### config.mk
export PLATFORM = ihp-sg13g2
export DESIGN_NAME = mul_sequencer_flat
export DESIGN_NICKNAME = d
export VERILOG_FILES = /design/src/rtl/mul_pkg.sv /design/src/rtl/mul_sequencer_if.sv /design/src/rtl/mul_op_latch.sv /design/src/rtl/mul_sequencer.sv /design/src/flat_wrapper.sv
export SDC_FILE = /design/constraint.sdc
export NUM_CORES = 1
export LEC_CHECK = 0
export BUFFER_PORTS_ARGS = -buffer_cell sg13g2_buf_1
export CAP_MARGIN = 20
export CORE_AREA = 20 20 102 186
export DETAILED_ROUTE_END_ITERATION = 12
export DIE_AREA = 0 0 122 206
export PLACE_DENSITY = 0.61
export SLEW_MARGIN = 20
export SYNTH_ARGS = -nofsm -noshare
export SYNTH_HDL_FRONTEND = slang
export SYNTH_SLANG_ARGS = --single-unit
### constraint.sdc
create_clock -name clk -period 1.2 [get_ports clk]
set_input_delay 0.18 -clock clk [delete_from_list [all_inputs] [get_ports clk]]
set_output_delay 0.18 -clock clk [all_outputs]
set_load 0.01 [all_outputs]
### src/rtl/mul_pkg.sv
// Shared definitions for the repeated-addition multiplier: sequencer state
// encoding and the default operand/bus width used by sequencer and datapath.
package mul_pkg;

  localparam int MUL_WIDTH = 16;

  typedef enum logic [2:0] {
    IDLE   = 3'd0,
    LOAD_A = 3'd1,
    LOAD_B = 3'd2,
    CALC   = 3'd3,
    DONE   = 3'd4
  } mul_state_t;

endpackage

### src/rtl/mul_sequencer_if.sv
// Handshake, operand and datapath-control bundle between the multiplier
// sequencer (master) and its host/datapath side (slave).
interface mul_sequencer_if
  import mul_pkg::*;
#(
  parameter int WIDTH = MUL_WIDTH
);

  logic             start_valid;
  logic             start_ready;
  logic [WIDTH-1:0] op_a;
  logic [WIDTH-1:0] op_b;
  logic             abort;
  logic             eqz;
  logic [WIDTH-1:0] data_in;
  logic             LdA;
  logic             LdB;
  logic             LdP;
  logic             clrP;
  logic             decB;
  logic             busy;
  logic             done;
  logic [WIDTH-1:0] iter_count;

  modport master (
    input  start_valid, op_a, op_b, abort, eqz,
    output start_ready, data_in, LdA, LdB, LdP, clrP, decB, busy, done, iter_count
  );

  modport slave (
    output start_valid, op_a, op_b, abort, eqz,
    input  start_ready, data_in, LdA, LdB, LdP, clrP, decB, busy, done, iter_count
  );

endinterface

### src/rtl/mul_op_latch.sv
// Operand holding registers for the multiplier sequencer and the mux that
// places A or B onto the shared datapath bus (zero when neither is selected).
module mul_op_latch
  import mul_pkg::*;
#(
  parameter int WIDTH = MUL_WIDTH
) (
  input  logic             clk,
  input  logic             rst,
  input  logic             load_i,
  input  logic [WIDTH-1:0] op_a_i,
  input  logic [WIDTH-1:0] op_b_i,
  input  logic             sel_a_i,
  input  logic             sel_b_i,
  output logic [WIDTH-1:0] data_o
);

  logic [WIDTH-1:0] a_q, a_d;
  logic [WIDTH-1:0] b_q, b_d;

  always_comb begin
    a_d = a_q;
    b_d = b_q;
    if (load_i) begin
      a_d = op_a_i;
      b_d = op_b_i;
    end
  end

  always_ff @(posedge clk) begin
    if (rst) begin
      a_q <= '0;
      b_q <= '0;
    end else begin
      a_q <= a_d;
      b_q <= b_d;
    end
  end

  always_comb begin
    data_o = '0;
    if (sel_a_i)      data_o = a_q;
    else if (sel_b_i) data_o = b_q;
  end

endmodule

### src/rtl/mul_sequencer.sv
// Control sequencer for the repeated-addition multiplier: loads A and B onto
// the datapath, steps the accumulate loop until eqz, then pulses done.
module mul_sequencer
  import mul_pkg::*;
#(
  parameter int WIDTH = MUL_WIDTH
) (
  input  logic            clk,
  input  logic            rst,
  mul_sequencer_if.master seq_io
);

  mul_state_t       state_q, state_d;
  logic [WIDTH-1:0] iter_count_q, iter_count_d;
  logic             accept;
  logic             calc_step;
  logic             sel_a;
  logic             sel_b;

  // A handshake coinciding with reset is never taken.
  assign accept    = seq_io.start_valid && (state_q == IDLE) && !rst;
  assign calc_step = (state_q == CALC) && !seq_io.eqz && !seq_io.abort;
  assign sel_a     = (state_q == LOAD_A) && !seq_io.abort;
  assign sel_b     = (state_q == LOAD_B) && !seq_io.abort;

  mul_op_latch #(
    .WIDTH (WIDTH)
  ) u_op_latch (
    .clk     (clk),
    .rst     (rst),
    .load_i  (accept),
    .op_a_i  (seq_io.op_a),
    .op_b_i  (seq_io.op_b),
    .sel_a_i (sel_a),
    .sel_b_i (sel_b),
    .data_o  (seq_io.data_in)
  );

  always_ff @(posedge clk) begin
    if (rst) state_q <= IDLE;
    else     state_q <= state_d;
  end

  always_comb begin
    state_d = state_q;
    case (state_q)
      IDLE:    if (accept) state_d = LOAD_A;
      LOAD_A:  state_d = seq_io.abort ? IDLE : LOAD_B;
      LOAD_B:  state_d = seq_io.abort ? IDLE : CALC;
      CALC: begin
        if (seq_io.abort)    state_d = IDLE;
        else if (seq_io.eqz) state_d = DONE;
      end
      DONE:    state_d = IDLE;
      default: state_d = IDLE;
    endcase
  end

  // LdP/decB are Mealy on eqz so the loop never issues an extra accumulate.
  always_comb begin
    seq_io.start_ready = 1'b0;
    seq_io.busy        = 1'b1;
    seq_io.done        = 1'b0;
    seq_io.LdA         = 1'b0;
    seq_io.LdB         = 1'b0;
    seq_io.clrP        = 1'b0;
    seq_io.LdP         = 1'b0;
    seq_io.decB        = 1'b0;
    case (state_q)
      IDLE: begin
        seq_io.start_ready = 1'b1;
        seq_io.busy        = 1'b0;
      end
      LOAD_A:  seq_io.LdA = sel_a;
      LOAD_B: begin
        seq_io.LdB  = sel_b;
        seq_io.clrP = sel_b;
      end
      CALC: begin
        seq_io.LdP  = calc_step;
        seq_io.decB = calc_step;
      end
      DONE:    seq_io.done = 1'b1;
      default: seq_io.busy = 1'b0;
    endcase
  end

  always_comb begin
    iter_count_d = iter_count_q;
    if (accept)         iter_count_d = '0;
    else if (calc_step) iter_count_d = iter_count_q + WIDTH'(1);
  end

  always_ff @(posedge clk) begin
    if (rst) iter_count_q <= '0;
    else     iter_count_q <= iter_count_d;
  end

  assign seq_io.iter_count = iter_count_q;

endmodule

### src/flat_wrapper.sv
// flat-port wrapper written by rule: the top's interface ports become plain ports
module mul_sequencer_flat import mul_pkg::*;
#(
  parameter int WIDTH = MUL_WIDTH
)
  (clk, rst, seq_io_start_valid, seq_io_op_a, seq_io_op_b, seq_io_abort, seq_io_eqz, seq_io_start_ready, seq_io_data_in, seq_io_LdA, seq_io_LdB, seq_io_LdP, seq_io_clrP, seq_io_decB, seq_io_busy, seq_io_done, seq_io_iter_count);
  mul_sequencer_if #(.WIDTH(WIDTH)) seq_io_i ();
  input  logic clk;
  input  logic rst;
  input wire logic [$bits(seq_io_i.start_valid)-1:0] seq_io_start_valid;
  input wire logic [$bits(seq_io_i.op_a)-1:0] seq_io_op_a;
  input wire logic [$bits(seq_io_i.op_b)-1:0] seq_io_op_b;
  input wire logic [$bits(seq_io_i.abort)-1:0] seq_io_abort;
  input wire logic [$bits(seq_io_i.eqz)-1:0] seq_io_eqz;
  output wire logic [$bits(seq_io_i.start_ready)-1:0] seq_io_start_ready;
  output wire logic [$bits(seq_io_i.data_in)-1:0] seq_io_data_in;
  output wire logic [$bits(seq_io_i.LdA)-1:0] seq_io_LdA;
  output wire logic [$bits(seq_io_i.LdB)-1:0] seq_io_LdB;
  output wire logic [$bits(seq_io_i.LdP)-1:0] seq_io_LdP;
  output wire logic [$bits(seq_io_i.clrP)-1:0] seq_io_clrP;
  output wire logic [$bits(seq_io_i.decB)-1:0] seq_io_decB;
  output wire logic [$bits(seq_io_i.busy)-1:0] seq_io_busy;
  output wire logic [$bits(seq_io_i.done)-1:0] seq_io_done;
  output wire logic [$bits(seq_io_i.iter_count)-1:0] seq_io_iter_count;
  assign seq_io_i.start_valid = seq_io_start_valid;
  assign seq_io_i.op_a = seq_io_op_a;
  assign seq_io_i.op_b = seq_io_op_b;
  assign seq_io_i.abort = seq_io_abort;
  assign seq_io_i.eqz = seq_io_eqz;
  assign seq_io_start_ready = seq_io_i.start_ready;
  assign seq_io_data_in = seq_io_i.data_in;
  assign seq_io_LdA = seq_io_i.LdA;
  assign seq_io_LdB = seq_io_i.LdB;
  assign seq_io_LdP = seq_io_i.LdP;
  assign seq_io_clrP = seq_io_i.clrP;
  assign seq_io_decB = seq_io_i.decB;
  assign seq_io_busy = seq_io_i.busy;
  assign seq_io_done = seq_io_i.done;
  assign seq_io_iter_count = seq_io_i.iter_count;
  mul_sequencer #(.WIDTH(WIDTH)) u_core (.clk(clk), .rst(rst), .seq_io(seq_io_i));
endmodule
### ihp-sg13g2_excerpts/config.mk
# Excerpt of ihp-sg13g2/config.mk
# The design's config.mk overrides what is set with ?=.
export DONT_USE_CELLS += \
sg13g2_lgcp_1 \
sg13g2_sighold \
sg13g2_slgcp_1 \
sg13g2_dfrbp_2
export IO_PLACER_V ?= Metal2
export IO_PLACER_H ?= Metal3
export MIN_ROUTING_LAYER    ?= Metal2
export MAX_ROUTING_LAYER    ?= Metal5
### ihp-sg13g2_excerpts/tech.lef
# Excerpt of ihp-sg13g2/lef/sg13g2_tech.lef
LAYER Metal1
  TYPE ROUTING ;
  DIRECTION HORIZONTAL ;
  PITCH 0.42 ;
  WIDTH 0.16 ;
END Metal1
LAYER Metal2
  TYPE ROUTING ;
  DIRECTION VERTICAL ;
  PITCH 0.48 ;
  WIDTH 0.20 ;
END Metal2
LAYER Metal3
  TYPE ROUTING ;
  DIRECTION HORIZONTAL ;
  PITCH 0.42 ;
  WIDTH 0.20 ;
END Metal3
LAYER Metal4
  TYPE ROUTING ;
  DIRECTION VERTICAL ;
  PITCH 0.48 ;
  WIDTH 0.20 ;
END Metal4
LAYER Metal5
  TYPE ROUTING ;
  DIRECTION HORIZONTAL ;
  PITCH 0.42 ;
  WIDTH 0.20 ;
END Metal5
# Excerpt of ihp-sg13g2/lef/sg13g2_stdcell.lef
SITE CoreSite
  CLASS CORE ;
  SIZE 0.48 BY 3.78 ;
END CoreSite
### ihp-sg13g2_excerpts/setRC.tcl
# Excerpt of ihp-sg13g2/setRC.tcl
# kohm/um and pF/um, for estimates until the routed wires are extracted.
set_layer_rc -layer Metal2 -resistance 2.53519E-03 -capacitance 1.69121E-04
set_layer_rc -layer Metal3 -resistance 1.54329E-03 -capacitance 1.82832E-04
set_layer_rc -layer Metal4 -resistance 6.31424E-04 -capacitance 1.66454E-04
set_layer_rc -layer Metal5 -resistance 6.84051E-04 -capacitance 8.57431E-05
set_wire_rc -signal -resistance 2.07259E-03 -capacitance 1.73072E-04
set_wire_rc -clock -resistance 2.48603E-03 -capacitance 1.44812E-04
### ihp-sg13g2_excerpts/cells.lib
/* Excerpt of the cell library that the flow read, with its values unchanged. Cells: for some kinds
   of gate, the type with the most total area after synthesis of run 1. It also covers part of the
   worst setup path after synthesis of run 1. Some of that path's arcs have their delay table, with
   only the index points near the path's slews and loads. Of an arc's conditions, only those that
   set its delay on the path are kept. Everything else is left out. */
/* ihp-sg13g2/lib/sg13g2_stdcell_typ_1p20V_25C.lib */
library (sg13g2_stdcell_typ_1p20V_25C) {
  delay_model : table_lookup;
  capacitive_load_unit (1,pf);
  leakage_power_unit : "1pW";
  time_unit : "1ns";
  voltage_unit : "1V";
  nom_temperature : 25;
  nom_voltage : 1.2;
  operating_conditions (sg13g2_stdcell_typ_1p20V_25C) {
    process : 1;
    temperature : 25;
    voltage : 1.2;
  }
  lu_table_template (TIMING_DELAY_7x7ds1) {
    variable_1 : input_net_transition;
    variable_2 : total_output_net_capacitance;
  }
  cell (sg13g2_buf_4) {
    area : 14.5152;
    pin (X) {
      direction : "output";
      function : "A";
      timing () {
        related_pin : "A";
        timing_sense : positive_unate;
        timing_type : combinational;
        cell_fall (TIMING_DELAY_7x7ds1) {
          index_1 ("0.0186, 0.0966, 0.174");
          index_2 ("0.001, 0.0936");
          values ( \
            "0.0624446, 0.126646", \
            "0.0998451, 0.165055", \
            "0.124525, 0.191821" \
          );
        }
      }
    }
    pin (A) {
      direction : "input";
      capacitance : 0.00370215;
    }
  }
  cell (sg13g2_dfrbpq_1) {
    area : 48.9888;
    cell_leakage_power : 510.516;
    pin (Q) {
      direction : "output";
      function : "IQ";
      timing () {
        related_pin : "CLK";
        timing_sense : non_unate;
        timing_type : rising_edge;
        cell_rise (TIMING_DELAY_7x7ds1) {
          index_1 ("0.0186, 0.0966");
          index_2 ("0.0234, 0.039");
          values ( \
            "0.221556, 0.264872", \
            "0.259702, 0.303134" \
          );
        }
      }
    }
    pin (CLK) {
      direction : "input";
      capacitance : 0.00276968;
    }
    pin (D) {
      direction : "input";
      capacitance : 0.00141962;
    }
    pin (RESET_B) {
      direction : "input";
      capacitance : 0.00508666;
    }
    ff (IQ,IQN) {
      clear : "RESET_B'";
      clocked_on : "CLK";
      next_state : "D";
    }
  }
  cell (sg13g2_inv_1) {
    area : 5.4432;
    cell_leakage_power : 63.0032;
    pin (Y) {
      direction : "output";
      function : "!(A)";
    }
    pin (A) {
      direction : "input";
      capacitance : 0.00286745;
    }
  }
  cell (sg13g2_mux2_1) {
    area : 18.144;
    pin (X) {
      direction : "output";
      function : "(!S*A0)+(S*A1)";
      timing () {
        related_pin : "S";
        timing_sense : negative_unate;
        timing_type : combinational;
        when : "(A0 * !A1)";
        cell_fall (TIMING_DELAY_7x7ds1) {
          index_1 ("0.0966, 0.174, 0.3294");
          index_2 ("0.001, 0.0234");
          values ( \
            "0.171992, 0.237997", \
            "0.193266, 0.259153", \
            "0.223782, 0.289763" \
          );
        }
      }
    }
    pin (A0) {
      direction : "input";
      capacitance : 0.00278055;
    }
    pin (A1) {
      direction : "input";
      capacitance : 0.00288461;
    }
    pin (S) {
      direction : "input";
      capacitance : 0.00505031;
    }
  }
  cell (sg13g2_nand2_1) {
    area : 7.2576;
    cell_leakage_power : 81.2456;
    pin (Y) {
      direction : "output";
      function : "!(A*B)";
    }
    pin (A) {
      direction : "input";
      capacitance : 0.00288593;
    }
    pin (B) {
      direction : "input";
      capacitance : 0.00297812;
    }
  }
  cell (sg13g2_nand4_1) {
    area : 10.8864;
    pin (Y) {
      direction : "output";
      function : "!(A*B*C*D)";
      timing () {
        related_pin : "A";
        timing_sense : negative_unate;
        timing_type : combinational;
        cell_fall (TIMING_DELAY_7x7ds1) {
          index_1 ("0.0186, 0.0966, 0.174");
          index_2 ("0.001, 0.0234");
          values ( \
            "0.0571422, 0.23621", \
            "0.0832838, 0.269501", \
            "0.101703, 0.302745" \
          );
        }
      }
    }
    pin (A) {
      direction : "input";
      capacitance : 0.00287103;
    }
    pin (B) {
      direction : "input";
      capacitance : 0.00301034;
    }
    pin (C) {
      direction : "input";
      capacitance : 0.00302907;
    }
    pin (D) {
      direction : "input";
      capacitance : 0.00299934;
    }
  }
  cell (sg13g2_nor4_2) {
    area : 21.7728;
    pin (Y) {
      direction : "output";
      function : "!(A+B+C+D)";
      timing () {
        related_pin : "A";
        timing_sense : negative_unate;
        timing_type : combinational;
        cell_rise (TIMING_DELAY_7x7ds1) {
          index_1 ("0.0186, 0.0966, 0.174");
          index_2 ("0.001, 0.0468");
          values ( \
            "0.111204, 0.386114", \
            "0.13666, 0.41212", \
            "0.153314, 0.431654" \
          );
        }
      }
    }
    pin (A) {
      direction : "input";
      capacitance : 0.00575888;
    }
    pin (B) {
      direction : "input";
      capacitance : 0.00571716;
    }
    pin (C) {
      direction : "input";
      capacitance : 0.00567206;
    }
    pin (D) {
      direction : "input";
      capacitance : 0.00553397;
    }
  }
  cell (sg13g2_o21ai_1) {
    area : 9.072;
    cell_leakage_power : 126.64;
    pin (Y) {
      direction : "output";
      function : "!((A1+A2)*B1)";
    }
    pin (A1) {
      direction : "input";
      capacitance : 0.00337155;
    }
    pin (A2) {
      direction : "input";
      capacitance : 0.0033406;
    }
    pin (B1) {
      direction : "input";
      capacitance : 0.00320963;
    }
  }
  cell (sg13g2_or3_1) {
    area : 12.7008;
    pin (X) {
      direction : "output";
      function : "(A+B+C)";
      timing () {
        related_pin : "B";
        timing_sense : positive_unate;
        timing_type : combinational;
        cell_fall (TIMING_DELAY_7x7ds1) {
          index_1 ("0.0966, 0.174");
          index_2 ("0.001, 0.0234");
          values ( \
            "0.156272, 0.231527", \
            "0.177169, 0.254006" \
          );
        }
      }
    }
    pin (A) {
      direction : "input";
      capacitance : 0.00259423;
    }
    pin (B) {
      direction : "input";
      capacitance : 0.00252763;
    }
    pin (C) {
      direction : "input";
      capacitance : 0.00240308;
    }
  }
}
; ---- After elaboration in Yosys (flattened, before gate mapping)
; Index checks and enable logic that the tools add are counted.
[totals]
regBits = 51
latch_bits = 0
mem_bits_rw = 0
mem_bits_ro = 0
in_bits = 37
output_inout_bits = 40
mem_count = 0
[classes]
add_sub_neg = 1
mul = 0
n_div = 0
order_cmp = 0
eq_ne = 6
shift = 0
muxes = 14
n_bitwise = 0
n_reduce_logical = 13
[ops]
columns = cell, n
row1 = $mux 16, 2
row2 = $add 16x1->16 const B, 1
row3 = $pmux 3 s4, 1
row4 = $mux 3, 3
row5 = $eq 3x2->1 const B, 2
row6 = $logic_and 1x1->1, 6
row7 = $mux 1, 6
row8 = $mux 2, 2
row9 = $reduce_or 4->1, 1
row10 = $eq 3x1->1 const B, 1
row11 = $eq 3x3->1 const B, 1
row12 = $logic_not 1->1, 3
row13 = $logic_not 3->1, 1
row14 = $ne 3x3->1 const B, 1
row15 = $ne 2x1->1 const B, 1
row16 = $reduce_and 2->1, 1
row17 = $reduce_or 2->1, 1

; ---- Logic depth before layout (Yosys ltp)
; Gate-level depths: netlist of run 1.
[logic_depth]
word_depth = 5
depth_mapped = 8
depth_no_buf = 6

; ---- Hierarchy
; From an unflattened synthesis of run 1, not the netlist that was laid out.
[unflattened]
hier_cells = 316
hier_area_um2 = 5247.2
[modules_own_cells]
columns = module, instances, cells_each, area_per_inst_um2
row1 = mul_op_latch, 1, 193, 3282.2
row2 = mul_sequencer, 1, 123, 1965.0

; ---- Worst setup path before layout of run 1
; No wires, ideal clock.
[synth_path]
path_kind = register to register
startpoint = register u_core.iter_count_q[1] (netlist: u_core.seq_io.iter_count[1])
endpoint = register u_core.iter_count_q[15] (netlist: u_core.seq_io.iter_count[15])
setup_ns = 0.122
arrival_time_ns = 0.984
required_ns = 1.078
path_slack_ns = 0.094
stages_incl_launch_ff = 6
n_path_buf = 1
cell_sequence = dfrbpq_1 > nand4_1 > or3_1 > buf_4 > nor4_2 > mux2_1
[synth_via]
elab_chain_len = 1
[synth_rtl]
columns = item, line
row1 = from (decl), mul_sequencer.sv:14  ; logic [WIDTH-1:0] iter_count_q, iter_count_d;
row2 = from (signal assigned), mul_sequencer.sv:96  ; else iter_count_q <= iter_count_d;
row3 = $add 16x1->16, mul_sequencer.sv:91  ; else if (calc_step) iter_count_d = iter_count_q + WIDTH'(1);
; Every way passes these cells.
; A chain may end at the register's enable or synchronous reset.

; ---- Final worst setup path of run 1
[layout_path]
startpoint = register u_core.state_q[2]
endpoint = output port seq_io_data_in[7]
[layout_via]
elab_chain_len = 4
word_cells_on_any_way = 6
cone_classes = 2 x eq/ne / 2 x mux / 2 x reduce/logical
[layout_rtl]
columns = item, line
row1 = from (decl), mul_sequencer.sv:13  ; mul_state_t state_q, state_d;
row2 = from (signal assigned), mul_sequencer.sv:41  ; else state_q <= state_d;
row3 = $eq 3x2->1, mul_sequencer.sv:24  ; assign sel_b = (state_q == LOAD_B) && !seq_io.abort;
row4 = $logic_and 1x1->1, mul_sequencer.sv:24
row5 = $mux 16, mul_op_latch.sv:43  ; else if (sel_b_i) data_o = b_q;
row6 = $mux 16 *, mul_op_latch.sv:42  ; if (sel_a_i) data_o = a_q;
row7 = to (decl), flat_wrapper.sv:16  ; output wire logic [$bits(seq_io_i.data_in)-1:0] seq_io_data_in;
; Mark *: on every way between the ends. The rest lies on a longest branch, timed or not.

; ---- The excerpt's cells in the synthesized netlist of run 1
[synth_cell_usage]
columns = cell_type, n, total_area_um2
row1 = dfrbpq_1, 51, 2498.4
row2 = o21ai_1, 37, 335.7
row3 = inv_1, 58, 315.7
row4 = nand2_1, 37, 268.5
row5 = mux2_1, 8, 145.2
row6 = buf_4, 4, 58.1
row7 = nor4_2, 2, 43.5
row8 = or3_1, 3, 38.1
row9 = nand4_1, 1, 10.9
row10 = other types (19), 90, 875.8
row11 = all cells, 291, 4589.8

; ---- Slew, load and delay along the worst setup path after synthesis of run 1
; No wires, ideal clock.
[synth_launch]
path_kind = register to register
launch_clk_at_ns = 0.0000
[synth_path_arcs]
columns = cell_type, pins, edges, input_transition_ns, fanout, load_pF, arc_delay_ns
row1 = dfrbpq_1, CLK -> Q, rise -> rise, 0.0000, 6, 0.0275, 0.2239
row2 = nand4_1, A -> Y, rise -> fall, 0.1196, 3, 0.0103, 0.1681
row3 = or3_1, B -> X, fall -> fall, 0.1583, 1, 0.0036, 0.1816
row4 = buf_4, A -> X, fall -> fall, 0.0376, 9, 0.0292, 0.0912
row5 = nor4_2, A -> Y, fall -> rise, 0.0374, 1, 0.0051, 0.1420
row6 = mux2_1, S -> X, rise -> fall, 0.1118, 1, 0.0014, 0.1774
[synth_capture]
arrival_time_ns = 0.9842
required_ns = 1.0783
path_slack_ns = 0.0941

==> metrics.cfg, run 1 <==
[finish]
final_common_cell=buf_1
multi_input_area_sq_um=1624
diodes=0
fillCellCount=859
fin_cells=461
area_growth_pct=34.74
post_route_cells_drive_above_1_share_pct=13.67
nets=495
layout_common_cells=buf_1, inv_1, tiehi
seqCellArea_sq_um=2504

[logic_synthesis]
yosys.area.top_type_share_pct=54.43
ys_seq_elements=51
netlist_instances=291
yosysWarnings=1
seq_area_frac_synth_pct=54.43
synth-simple-area-share_pct=17.47
synth.area.top_cells=dfrbpq_1, o21ai_1, inv_1
synth_compound_area_share_pct=12.76
synth_cell_types=28
synthXorXnorAreaFrac_pct=1.581
synthMuxAreaShare_pct=3.162
yosys_most_used_dff=dfrbpq_1
synth_area_leader_cell=dfrbpq_1
syn_area_sq_um=4590
synth_comb_area_leader=simple AND/OR/NAND/NOR gates
syn_avg_cell_area_sq_um=15.77

[setup_path]
slowest_stage=dfrbpq_2
path_common_cell=buf_2
worstPathArrival_ns=1.07
critPathBufInv=4
required_ns=1.02
crit_family=buffers and inverters
end_kind=primary output
critPathKind=reg -> out
slowest_delay_ns=0.18
crit_path_cell_trace=or2_1 -> buf_2 -> nor3_2 -> buf_8 -> a22oi_1 -> inv_1 -> buf_2
start_kind=flip-flop
crit_fanout=8

[grt]
grt_pass1_vias=2269
antenna_found_initial=0
grt_max_degree=9
grt_overflow_total=0
gr-usage-all-layers_pct=5.654
grt_pass1_wl_mm=15.19

[die]
die_area_sq_um=25130
fp-row-count=43
fp.dieW_um=122
die_h_um=206
initial_core_util_pct=34.61
tapCellCount=0
ios=77
core_sq_um=13260

[place]
pre_cts_ws_ns=-0.03108
hpwlAfterDp_mm=7.938
io_buffers=76
gp_congestion=0.5395
placedCellCount=435

[clock_network]
clockBufferDepth=2
cts_root_buf=buf_8
cts_made_buffers=9
cts_sinks=51
cts_tree=built
clk_pin_slew_ns=0.03
htree_levels=3
clock_latency_ns=0.18
cts-hold-fix-buffers=0

[drt]
finalWirelength_mm=9.862
avgRoutedWirePerCell_um=21.39
vias=2192
drtAntennaViolNets=0
drt_iter0_drc=54
first_pass_iters=4
drc=0
viasPerCell=4.755

[timing]
setup_violations=17
finalWorstSetupSlack_ns=-0.05352
slew_viol_final=0
finClkSkew_ns=0.003135
fin_crit_ns=1.254
finalHoldViolations=0
grt_setup_unrepaired=true
drv_fanout=0
worstMarginPinSlew_ns=0.2215
max-slew-margin-rel_pct=91.17
fmax_mhz=797.8
fin_crit_sh_pct=104.5

[status]
status=finished, violations left
failed_checks=setup timing

[pwr]
ir_drop_uv=6565
p_leak_nw=462.9
power.density_nw_per_um2=595.2

[job]
cap_violations=0

[hold_path]
hold_path.class=in -> reg

==> synth_stat cells, drive strengths merged (6+ instances only) <==
master / count
mux2: 8
a22oi: 16
buf: 16
a21oi: 7
inv: 59
nor2: 15
nand3: 6
dfrbpq: 51
nand2: 37
nor3: 7
and2: 9
o21ai: 37
==> worst register-to-register path, stage by stage (launching register included) <==
cell      delay [ns]
dfrbpq_2        0.18
or2_1           0.12
buf_1           0.14
or3_1           0.22
nor4_2          0.16
mux2_1          0.19
==> final cells by class <==
cell class / count / share of cell area, %
sequential: 51 / 40.48
multi-input combinational: 164 / 26.25
timing repair buffer: 122 / 18.19
tie: 51 / 5.984
inverter: 59 / 5.221
clock buffer: 9 / 3.432
clock inverter: 5 / 0.4400
==> per-stage QoR <==
stage | total power [mW] | util (%) | hold WS [ns] | TNS, ns | instance area [sq um]
floorplan | 2.574 | - | 0.2630 | 0 | 4953
global placement | 2.672 | 42.82 | 0.2721 | 0 | 5679
detailed placement | 2.677 | 42.82 | 0.2773 | -0.1456 | 5679
CTS | 3.704 | 45.64 | 0.1498 | -1.190 | 6053
global route | 3.823 | 46.63 | 0.1492 | -2.351 | 6185
finish | 3.682 | 46.63 | 0.1668 | -0.6527 | 6185
==> path summary, 6_finish.rpt <==
kind / slack, ns / from / cells past startpoint / end
worst min-delay path: 0.17 / seq_io_op_a[12] / 3 / u_core.u_op_latch.a_q[12]$_SDFFE_PP0P_
worst max register to register: 0.06 / u_core.state_q[2]$_SDFFE_PP0P_ / 5 / u_core.seq_io.iter_count[15]$_SDFFE_PP0P_
worst max-delay path: -0.05 / u_core.state_q[2]$_SDFFE_PP0P_ / 7 / seq_io_data_in[7]
worst min register to register: 0.29 / u_core.u_op_latch.a_q[6]$_SDFFE_PP0P_ / 2 / u_core.u_op_latch.a_q[6]$_SDFFE_PP0P_
==> per-layer routing <==
layer   GRT usage, %  wire, um  vias to the layer above  part of all wire (%)
Metal2         15.94      6035                      904                    61
Metal5             0         0                        -                     0
Metal3         7.542      3685                       28                    37
Metal1             -         -                     1260                     -
Metal4             0       141                        0                   1.4
==> kinds of logic (layout without fill, tap and decap cells) <==
kind of cell / Yosys count / in the layout
and+or+nand+nor: 90 / 90
DFF: 51 / 51
AOI/OAI and AO/OA: 61 / 61
xor gates and xnor gates: 5 / 5
buffers and inverters: 75 / 195
muxes: 8 / 8
other: 1 / 51
==> report_power, final <==
| group | internal (mW) | switching [mW] |
|---|---|---|
| clock network | 0.565 | 0.436 |
| logic | 0.106 | 0.144 |
| registers | 2.40 | 0.0286 |
==> registers in the layout, indices dropped and copies added, names as in the netlist <==
signal / count
u_core.u_op_latch.b_q: 16
u_core.seq_io.iter_count: 16
u_core.u_op_latch.a_q: 16
u_core.state_q: 3
==> repair_timing <==
item                                    CTS  global route
setup buffers                             8             5
gates resized for setup                  27            17
pin swaps                                19            14
endpoints found under the setup margin   27            58
No activity file was read; power rests on OpenSTA's default activity.
==> run 2: changes to the inputs <==
--- a/config.mk
+++ b/config.mk
@@ -7,11 +7,12 @@
 export LEC_CHECK = 0
 export BUFFER_PORTS_ARGS = -buffer_cell sg13g2_buf_1
 export CAP_MARGIN = 20
-export CORE_AREA = 20 20 102 186
+export CORE_AREA = 20 20 108 198
 export DETAILED_ROUTE_END_ITERATION = 12
-export DIE_AREA = 0 0 122 206
-export PLACE_DENSITY = 0.61
+export DIE_AREA = 0 0 128 218
+export PLACE_DENSITY = 0.59
 export SLEW_MARGIN = 20
 export SYNTH_ARGS = -nofsm -noshare
 export SYNTH_HDL_FRONTEND = slang
+export SYNTH_HIERARCHICAL = 1
 export SYNTH_SLANG_ARGS = --single-unit
==> run 2 against run 1 <==
Critical endpoint is now seq_io_data_in[6]. Utilization is 1.8 points lower. Maximum frequency decreased by 0.58%. Setup slack worse by 0.0074 ns. Register-to-register slack lost 0.02 ns. Total power is 2.2% higher. Largest cell class unchanged. Worst hold slack improved by 0.0094 ns. Count of clock-buffer cells in the layout did not move. Sequential share of layout area down 3.9 points. The run still ends with setup timing unresolved. Non-clock buffer count is 16 higher. First-iteration DRC count grew 100%. Flip-flop and latch count unchanged.
==> metrics.cfg, run 2 <==
[finish]
diodes=0  ; unchanged
nets=529  ; +6.9%
post_route_cells_drive_above_1_share_pct=22.83  ; +9.2 points
layout_common_cells=buf_1, tiehi, nand2_1
final_common_cell=buf_1
area_growth_pct=30.60

[die]
ios=77  ; unchanged
core_sq_um=15270  ; +15%
die_area_sq_um=27900  ; +11%
initial_core_util_pct=34.35  ; -0.26 points
tapCellCount=0  ; unchanged
fp.dieW_um=128  ; +4.9%
die_h_um=218  ; +5.8%
fp-row-count=46  ; +7.0%

[setup_path]
crit_end=seq_io_data_in[6]
crit_path_cell_trace=nand2b_1 -> nor3_2 -> buf_8 -> buf_8 -> nand2_1 -> o21ai_1 -> buf_2
worstPathArrival_ns=1.08  ; about the same
path_depth=7  ; unchanged
reg2reg_slack_ns=0.04  ; -0.02 ns
critPathBufInv=3  ; -1
r2r_end=u_core/seq_io.iter_count[15]$_SDFFE_PP0P_
slowest_stage=dfrbpq_2
crit_fanout=8  ; unchanged
required_ns=1.02  ; about the same
r2r_cells=6  ; +1
slowest_delay_ns=0.19  ; about the same
start_kind=flip-flop
path_common_cell=buf_8
end_kind=primary output
reg2reg_from=u_core/state_q[0]$_SDFFE_PP0P_
critPathKind=reg -> out
crit_family=simple AND/OR/NAND/NOR gates
cp-startpoint=u_core/state_q[2]$_SDFFE_PP0P_

[clock_network]
clockBufferDepth=2  ; unchanged
cts_sinks=51  ; unchanged
cts_made_buffers=9  ; unchanged
cts-hold-fix-buffers=0  ; unchanged
clk_pin_slew_ns=0.03  ; about the same
cts_root_buf=buf_8
cts_tree=built
htree_levels=3  ; unchanged
clock_latency_ns=0.18  ; about the same

[timing]
fin_crit_sh_pct=105.1  ; +0.61 points
fmax_mhz=793.1  ; -0.58%
fin_hold_ws_ns=0.1762  ; +0.009411 ns
tns_ns=-0.5363  ; +0.1164 ns
drv_fanout=0  ; unchanged
finalWorstSetupSlack_ns=-0.06089  ; -0.007370 ns
fin_crit_ns=1.261  ; +0.007370 ns
finClkSkew_ns=0.002691  ; -0.0004441 ns
worstMarginPinSlew_ns=0.2631  ; +0.04163 ns
slew_viol_final=0  ; unchanged
finalHoldViolations=0  ; unchanged
setup_violations=16  ; -1
max-slew-margin-rel_pct=89.51  ; -1.7 points
grt_setup_unrepaired=true

[logic_synthesis]
synth.area.top_cells=dfrbpq_1, nand2_1, a21oi_2
synth_common_cells=nand2_1, dfrbpq_1, nand2b_1, a21oi_2, o21ai_1
ys_seq_elements=51  ; unchanged
netlist_instances=316  ; +8.6%
yosys_most_used_dff=dfrbpq_1
yosys.area.top_type_share_pct=47.61  ; -6.8 points
yosysWarnings=5  ; +4
syn_area_sq_um=5247  ; +14%
synth_area_leader_cell=dfrbpq_1
synth_cell_types=29  ; +3.6%
synth_most_common_cell=nand2_1
seq_area_frac_synth_pct=47.61  ; -6.8 points
syn_avg_cell_area_sq_um=16.61  ; +5.3%

[hold_path]
hold_start=seq_io_op_a[11]
hold_path.class=in -> reg
hold_depth=3  ; unchanged

[grt]
grtUsagemetal4_pct=0.04912  ; +0.049 points
grt.busiest_layer=Metal2
grt_use_metal2_pct=16.23  ; +0.29 points
antenna_found_initial=0  ; unchanged
grt_max_degree=9  ; unchanged
grt_use_metal3_pct=8.108  ; +0.57 points
grt_pass1_vias=2567  ; +13%
grt_pass1_wl_mm=17.64  ; +16%
gr-usage-all-layers_pct=5.889  ; +0.24 points
grt_overflow_total=0  ; unchanged

[drt]
drtAntennaViolNets=0  ; unchanged
finalWirelength_mm=11.81  ; +20%
viasPerCell=5.101  ; +7.3%
vias=2525  ; +15%
first_pass_iters=4  ; unchanged
avgRoutedWirePerCell_um=23.86  ; +12%
drt_iter0_drc=110  ; +100%
drc=0  ; unchanged

[status]
failed_checks=setup timing
status=finished, violations left

[place]
pre_cts_ws_ns=0.01508  ; +0.04616 ns
io_buffers=76  ; unchanged
hpwlAfterDp_mm=9.365  ; +18%
gp_congestion=0.5765  ; +6.9%

[pwr]
power.density_nw_per_um2=549.0  ; -7.8%
p_leak_nw=551.4  ; +19%
ir_drop_uv=13070  ; +99%

[job]
cap_violations=0  ; unchanged

## run 2: cell type report
type	count	area (sq um)
sequential	51	2504
inverter	7	38.10
clock inverter	5	27.22
fill	981	8421
multi-input combinational	234	2380
clock buffer	9	212.3
timing repair buffer	138	1321
tie	51	370.1
## run 2: per-layer routing
metal,vias up,wire [um]
Metal1,1393,-
Metal2,1089,6963
Metal3,43,4616
Metal4,0,229
Metal5,-,0
## run 2: how the worst min path moves through the flow
stage,end
floorplan,u_core/state_q[1]$_SDFFE_PP0P_
global placement,u_core/u_op_latch/a_q[15]$_SDFFE_PP0P_
detailed placement,u_core/u_op_latch/a_q[15]$_SDFFE_PP0P_
CTS,u_core/u_op_latch/a_q[15]$_SDFFE_PP0P_
global route,u_core/u_op_latch/a_q[10]$_SDFFE_PP0P_
finish,u_core/u_op_latch/a_q[11]$_SDFFE_PP0P_
## run 2: worst reg2reg max path, stage delays in order, from the launching register on
cell,delay [ns]
dfrbpq_2,0.20
buf_2,0.10
nor2b_2,0.13
nand4_1,0.14
buf_4,0.13
nor4_2,0.16
mux2_1,0.19
## run 2: stage by stage
stage / power [mW] / utilization (%) / cell area (sq um) / instances
6_report: 3.762 / 44.87 / 6853 / 495
5_1_grt: 3.898 / 44.87 / 6853 / 495
4_1_cts: 3.780 / 43.81 / 6692 / 489
3_5_place_dp: 2.740 / 40.77 / 6227 / 466
2_1_floorplan: 2.657 / - / 5610 / 365
3_3_place_gp: 2.737 / 40.77 / 6227 / 466
## run 2: timing repair
item | in CTS | in global routing
pin swaps | 14 | 11
setup endpoints to repair | 18 | 51
setup buffers | 9 | 8
resized for setup | 40 | 25
## run 2: kinds of logic after synthesis
group	Yosys count	synth area share, %
AOI/OAI and AO/OA	62	13.69
muxes	7	2.420
and+or+nand+nor	161	26.04
other	2	0.2766
DFF	51	47.61
xor gates and xnor gates	4	1.107
buffers and inverters	29	8.852
## run 2: report_power, final
group	internal (mW)	switching, mW
Sequential	2.38	0.0285
Clock	0.565	0.436
Combinational	0.171	0.185
Total	3.11	0.649
==> run 3: changes to the inputs <==
--- a/config.mk
+++ b/config.mk
@@ -11,6 +11,7 @@
 export DETAILED_ROUTE_END_ITERATION = 12
 export DIE_AREA = 0 0 128 218
 export PLACE_DENSITY = 0.59
+export SETUP_SLACK_MARGIN = 0.15
 export SLEW_MARGIN = 20
 export SYNTH_ARGS = -nofsm -noshare
 export SYNTH_HDL_FRONTEND = slang
==> constraint.sdc (replaced) <==
create_clock -name clk -period 1.2 [get_ports clk]
set_input_delay 0.12 -clock clk [delete_from_list [all_inputs] [get_ports clk]]
set_output_delay 0.12 -clock clk [all_outputs]
set_load 0.01 [all_outputs]
==> run 3 against run 2 <==
The run still ends with setup timing unresolved. Total power grew 6.5%. Sequential power is essentially flat. Utilization grew 7.2 points. Cell count grew 5.1%. Design area grew 16%. Sequential share of layout area shrank 5.0 points. Critical path depth grew 1. Register-to-register slack lost 0.05 ns. Clock skew grew 0.0015 ns. Via count grew 3.8%.
==> metrics.cfg, run 3 (same netlist as run 2, synthesis figures left out) <==
[status]
status=finished, violations left
failed_checks=setup timing

[die]
ios=77  ; unchanged
die_h_um=218  ; unchanged
core_sq_um=15270  ; unchanged
fp-row-count=46  ; unchanged
fp.dieW_um=128  ; unchanged
tapCellCount=0  ; unchanged
die_area_sq_um=27900  ; unchanged
initial_core_util_pct=34.35  ; unchanged

[place]
gp_congestion=0.5423  ; -5.9%
pre_cts_ws_ns=-0.001584  ; -0.01667 ns
io_buffers=76  ; unchanged
hpwlAfterDp_mm=8.830  ; -5.7%
placedCellCount=464  ; -0.43%

[pwr]
power.density_nw_per_um2=503.7  ; -8.2%
total_power_mw=4.005  ; +6.5%
ir_drop_uv=3547  ; -73%
p_leak_nw=516.3  ; -6.4%

[drt]
vias=2622  ; +3.8%
avgRoutedWirePerCell_um=23.42  ; -1.8%
drc=0  ; unchanged
routed-wl-metal4_um=285  ; +24%
wl_metal2_mm=7.066  ; +1.5%
route.metal3.wl_mm=4.828  ; +4.6%
drtAntennaViolNets=0  ; unchanged
viasPerCell=5.042  ; -1.2%
finalWirelength_mm=12.18  ; +3.1%
first_pass_iters=4  ; unchanged
drt_iter0_drc=126  ; +15%

[clock_network]
clk_pin_slew_ns=0.04  ; about the same
cts_root_buf=buf_8
cts_tree=built
clock_latency_ns=0.18  ; about the same
cts-hold-fix-buffers=0  ; unchanged
cts_made_buffers=9  ; unchanged
htree_levels=3  ; unchanged
cts_sinks=51  ; unchanged
clockBufferDepth=2  ; unchanged

[setup_path]
worstPathArrival_ns=1.14  ; +0.06 ns
end_kind=primary output
reg2reg_from=u_core/state_q[1]$_SDFFE_PP0P_
reg2reg_slack_ns=-0.01  ; -0.05 ns
required_ns=1.08  ; +0.06 ns
start_kind=flip-flop
crit_fanout=8  ; unchanged
r2r_end=u_core/seq_io.iter_count[4]$_SDFFE_PP0P_
crit_path_cell_trace=buf_1 -> buf_2 -> nor3_2 -> buf_8 -> buf_8 -> nand2_1 -> o21ai_1 -> buf_2
slowest_stage=dfrbpq_2
slowest_delay_ns=0.18  ; about the same
critPathKind=reg -> out
r2r_cells=10  ; +4

[hold_path]
hold_depth=3  ; unchanged
min_to=u_core/u_op_latch/b_q[9]$_SDFFE_PP0P_
hold_start=seq_io_op_b[9]
hold_path.class=in -> reg

[timing]
fin_crit_ns=1.260  ; -0.001184 ns
fin_hold_ws_ns=0.1122  ; -0.06397 ns
finalWorstSetupSlack_ns=-0.05971  ; +0.001184 ns
worstMarginPinSlew_ns=0.2520  ; -0.01114 ns
finClkSkew_ns=0.004165  ; +0.001474 ns
slew_viol_final=0  ; unchanged
finalHoldViolations=0  ; unchanged
fmax_mhz=793.8  ; about the same
setup_violations=19  ; +3
tns_ns=-0.5154  ; +0.02086 ns
fin_crit_sh_pct=105.0  ; about the same
max-slew-margin-rel_pct=89.95  ; +0.44 points
drv_fanout=0  ; unchanged
grt_setup_unrepaired=true

[grt]
grt_overflow_total=0  ; unchanged
grt_max_degree=9  ; unchanged
antenna_found_initial=0  ; unchanged
grt_pass1_vias=2583  ; +0.62%
gr-usage-all-layers_pct=5.889  ; unchanged
grt_pass1_wl_mm=17.80  ; +0.90%

[finish]
nets=552  ; +4.3%
post_route_cells_drive_above_1_share_pct=35.38  ; +13 points
fin_cells=520  ; +5.1%
final_common_cell=buf_1
layout_common_cells=buf_1, tiehi, dfrbpq_1
area_growth_pct=51.52
diodes=0  ; unchanged

[job]
cap_violations=0  ; unchanged

==> run 3: changes by cell type in the layout (fill, tap and decap cells not counted), sizes merged <==
| cell | change |
|---|---|
| buf | +25 |
==> run 3: final cells by class <==
class	count	area (sq um)
Clock buffer	11	226.8
Clock inverter	5	27.22
Fill cell	886	7323
Inverter	7	38.10
Multi-Input combinational cell	234	2571
Sequential cell	51	2511
Tie cell	51	370.1
Timing Repair Buffer	161	2206
==> run 3: worst max-delay path: cells and delay by family (launching register included) <==
kind | cells | cell delay, ns
AOI/OAI and AO/OA | 1 | 0.06
and+or+nand+nor | 2 | 0.22
buffers and inverters | 5 | 0.50
DFF | 1 | 0.18
==> run 3: where the power goes <==
group	internal, mW	switching (mW)	total [mW]
logic	0.334	0.235	0.569
clock network	0.584	0.451	1.04
registers	2.38	0.0241	2.40
==> run 3: worst max-delay path by stage <==
| stage | from | slack [ns] | end |
|---|---|---|---|
| global placement | seq_io_abort | -0.0005 | seq_io_data_in[3] |
| detailed placement | seq_io_abort | -0.002 | seq_io_data_in[3] |
| floorplan | u_core/seq_io.iter_count[3]$_SDFFE_PP0P_ | 0.14 | u_core/seq_io.iter_count[13]$_SDFFE_PP0P_ |
| CTS | u_core/state_q[2]$_SDFFE_PP0P_ | -0.04 | seq_io_data_in[3] |
| global route | u_core/state_q[1]$_SDFFE_PP0P_ | -0.18 | seq_io_data_in[12] |
| finish | u_core/state_q[1]$_SDFFE_PP0P_ | -0.06 | seq_io_data_in[12] |
==> run 3: through the flow <==
stage | area (sq um) | utilization, %
after floorplan | 5655 | -
after global placement | 6218 | 40.71
after detailed placement | 6218 | 40.71
after CTS | 7468 | 48.90
after global routing | 7951 | 52.06
final | 7951 | 52.06
==> run 3: routing by layer <==
metal	GRT usage (%)	vias up	share of wire, %
Metal2	16.03	1112	58
Metal4	0	0	2.3
Metal5	0	-	0
Metal1	-	1448	-
Metal3	8.304	62	40
==> run 3: repair_timing <==
item / CTS / global route
endpoints found under the setup margin: 66 / 73
gates cloned: 0 / 0
setup buffers: 28 / 12
gates resized for setup: 120 / 52
pin swaps: 42 / 34
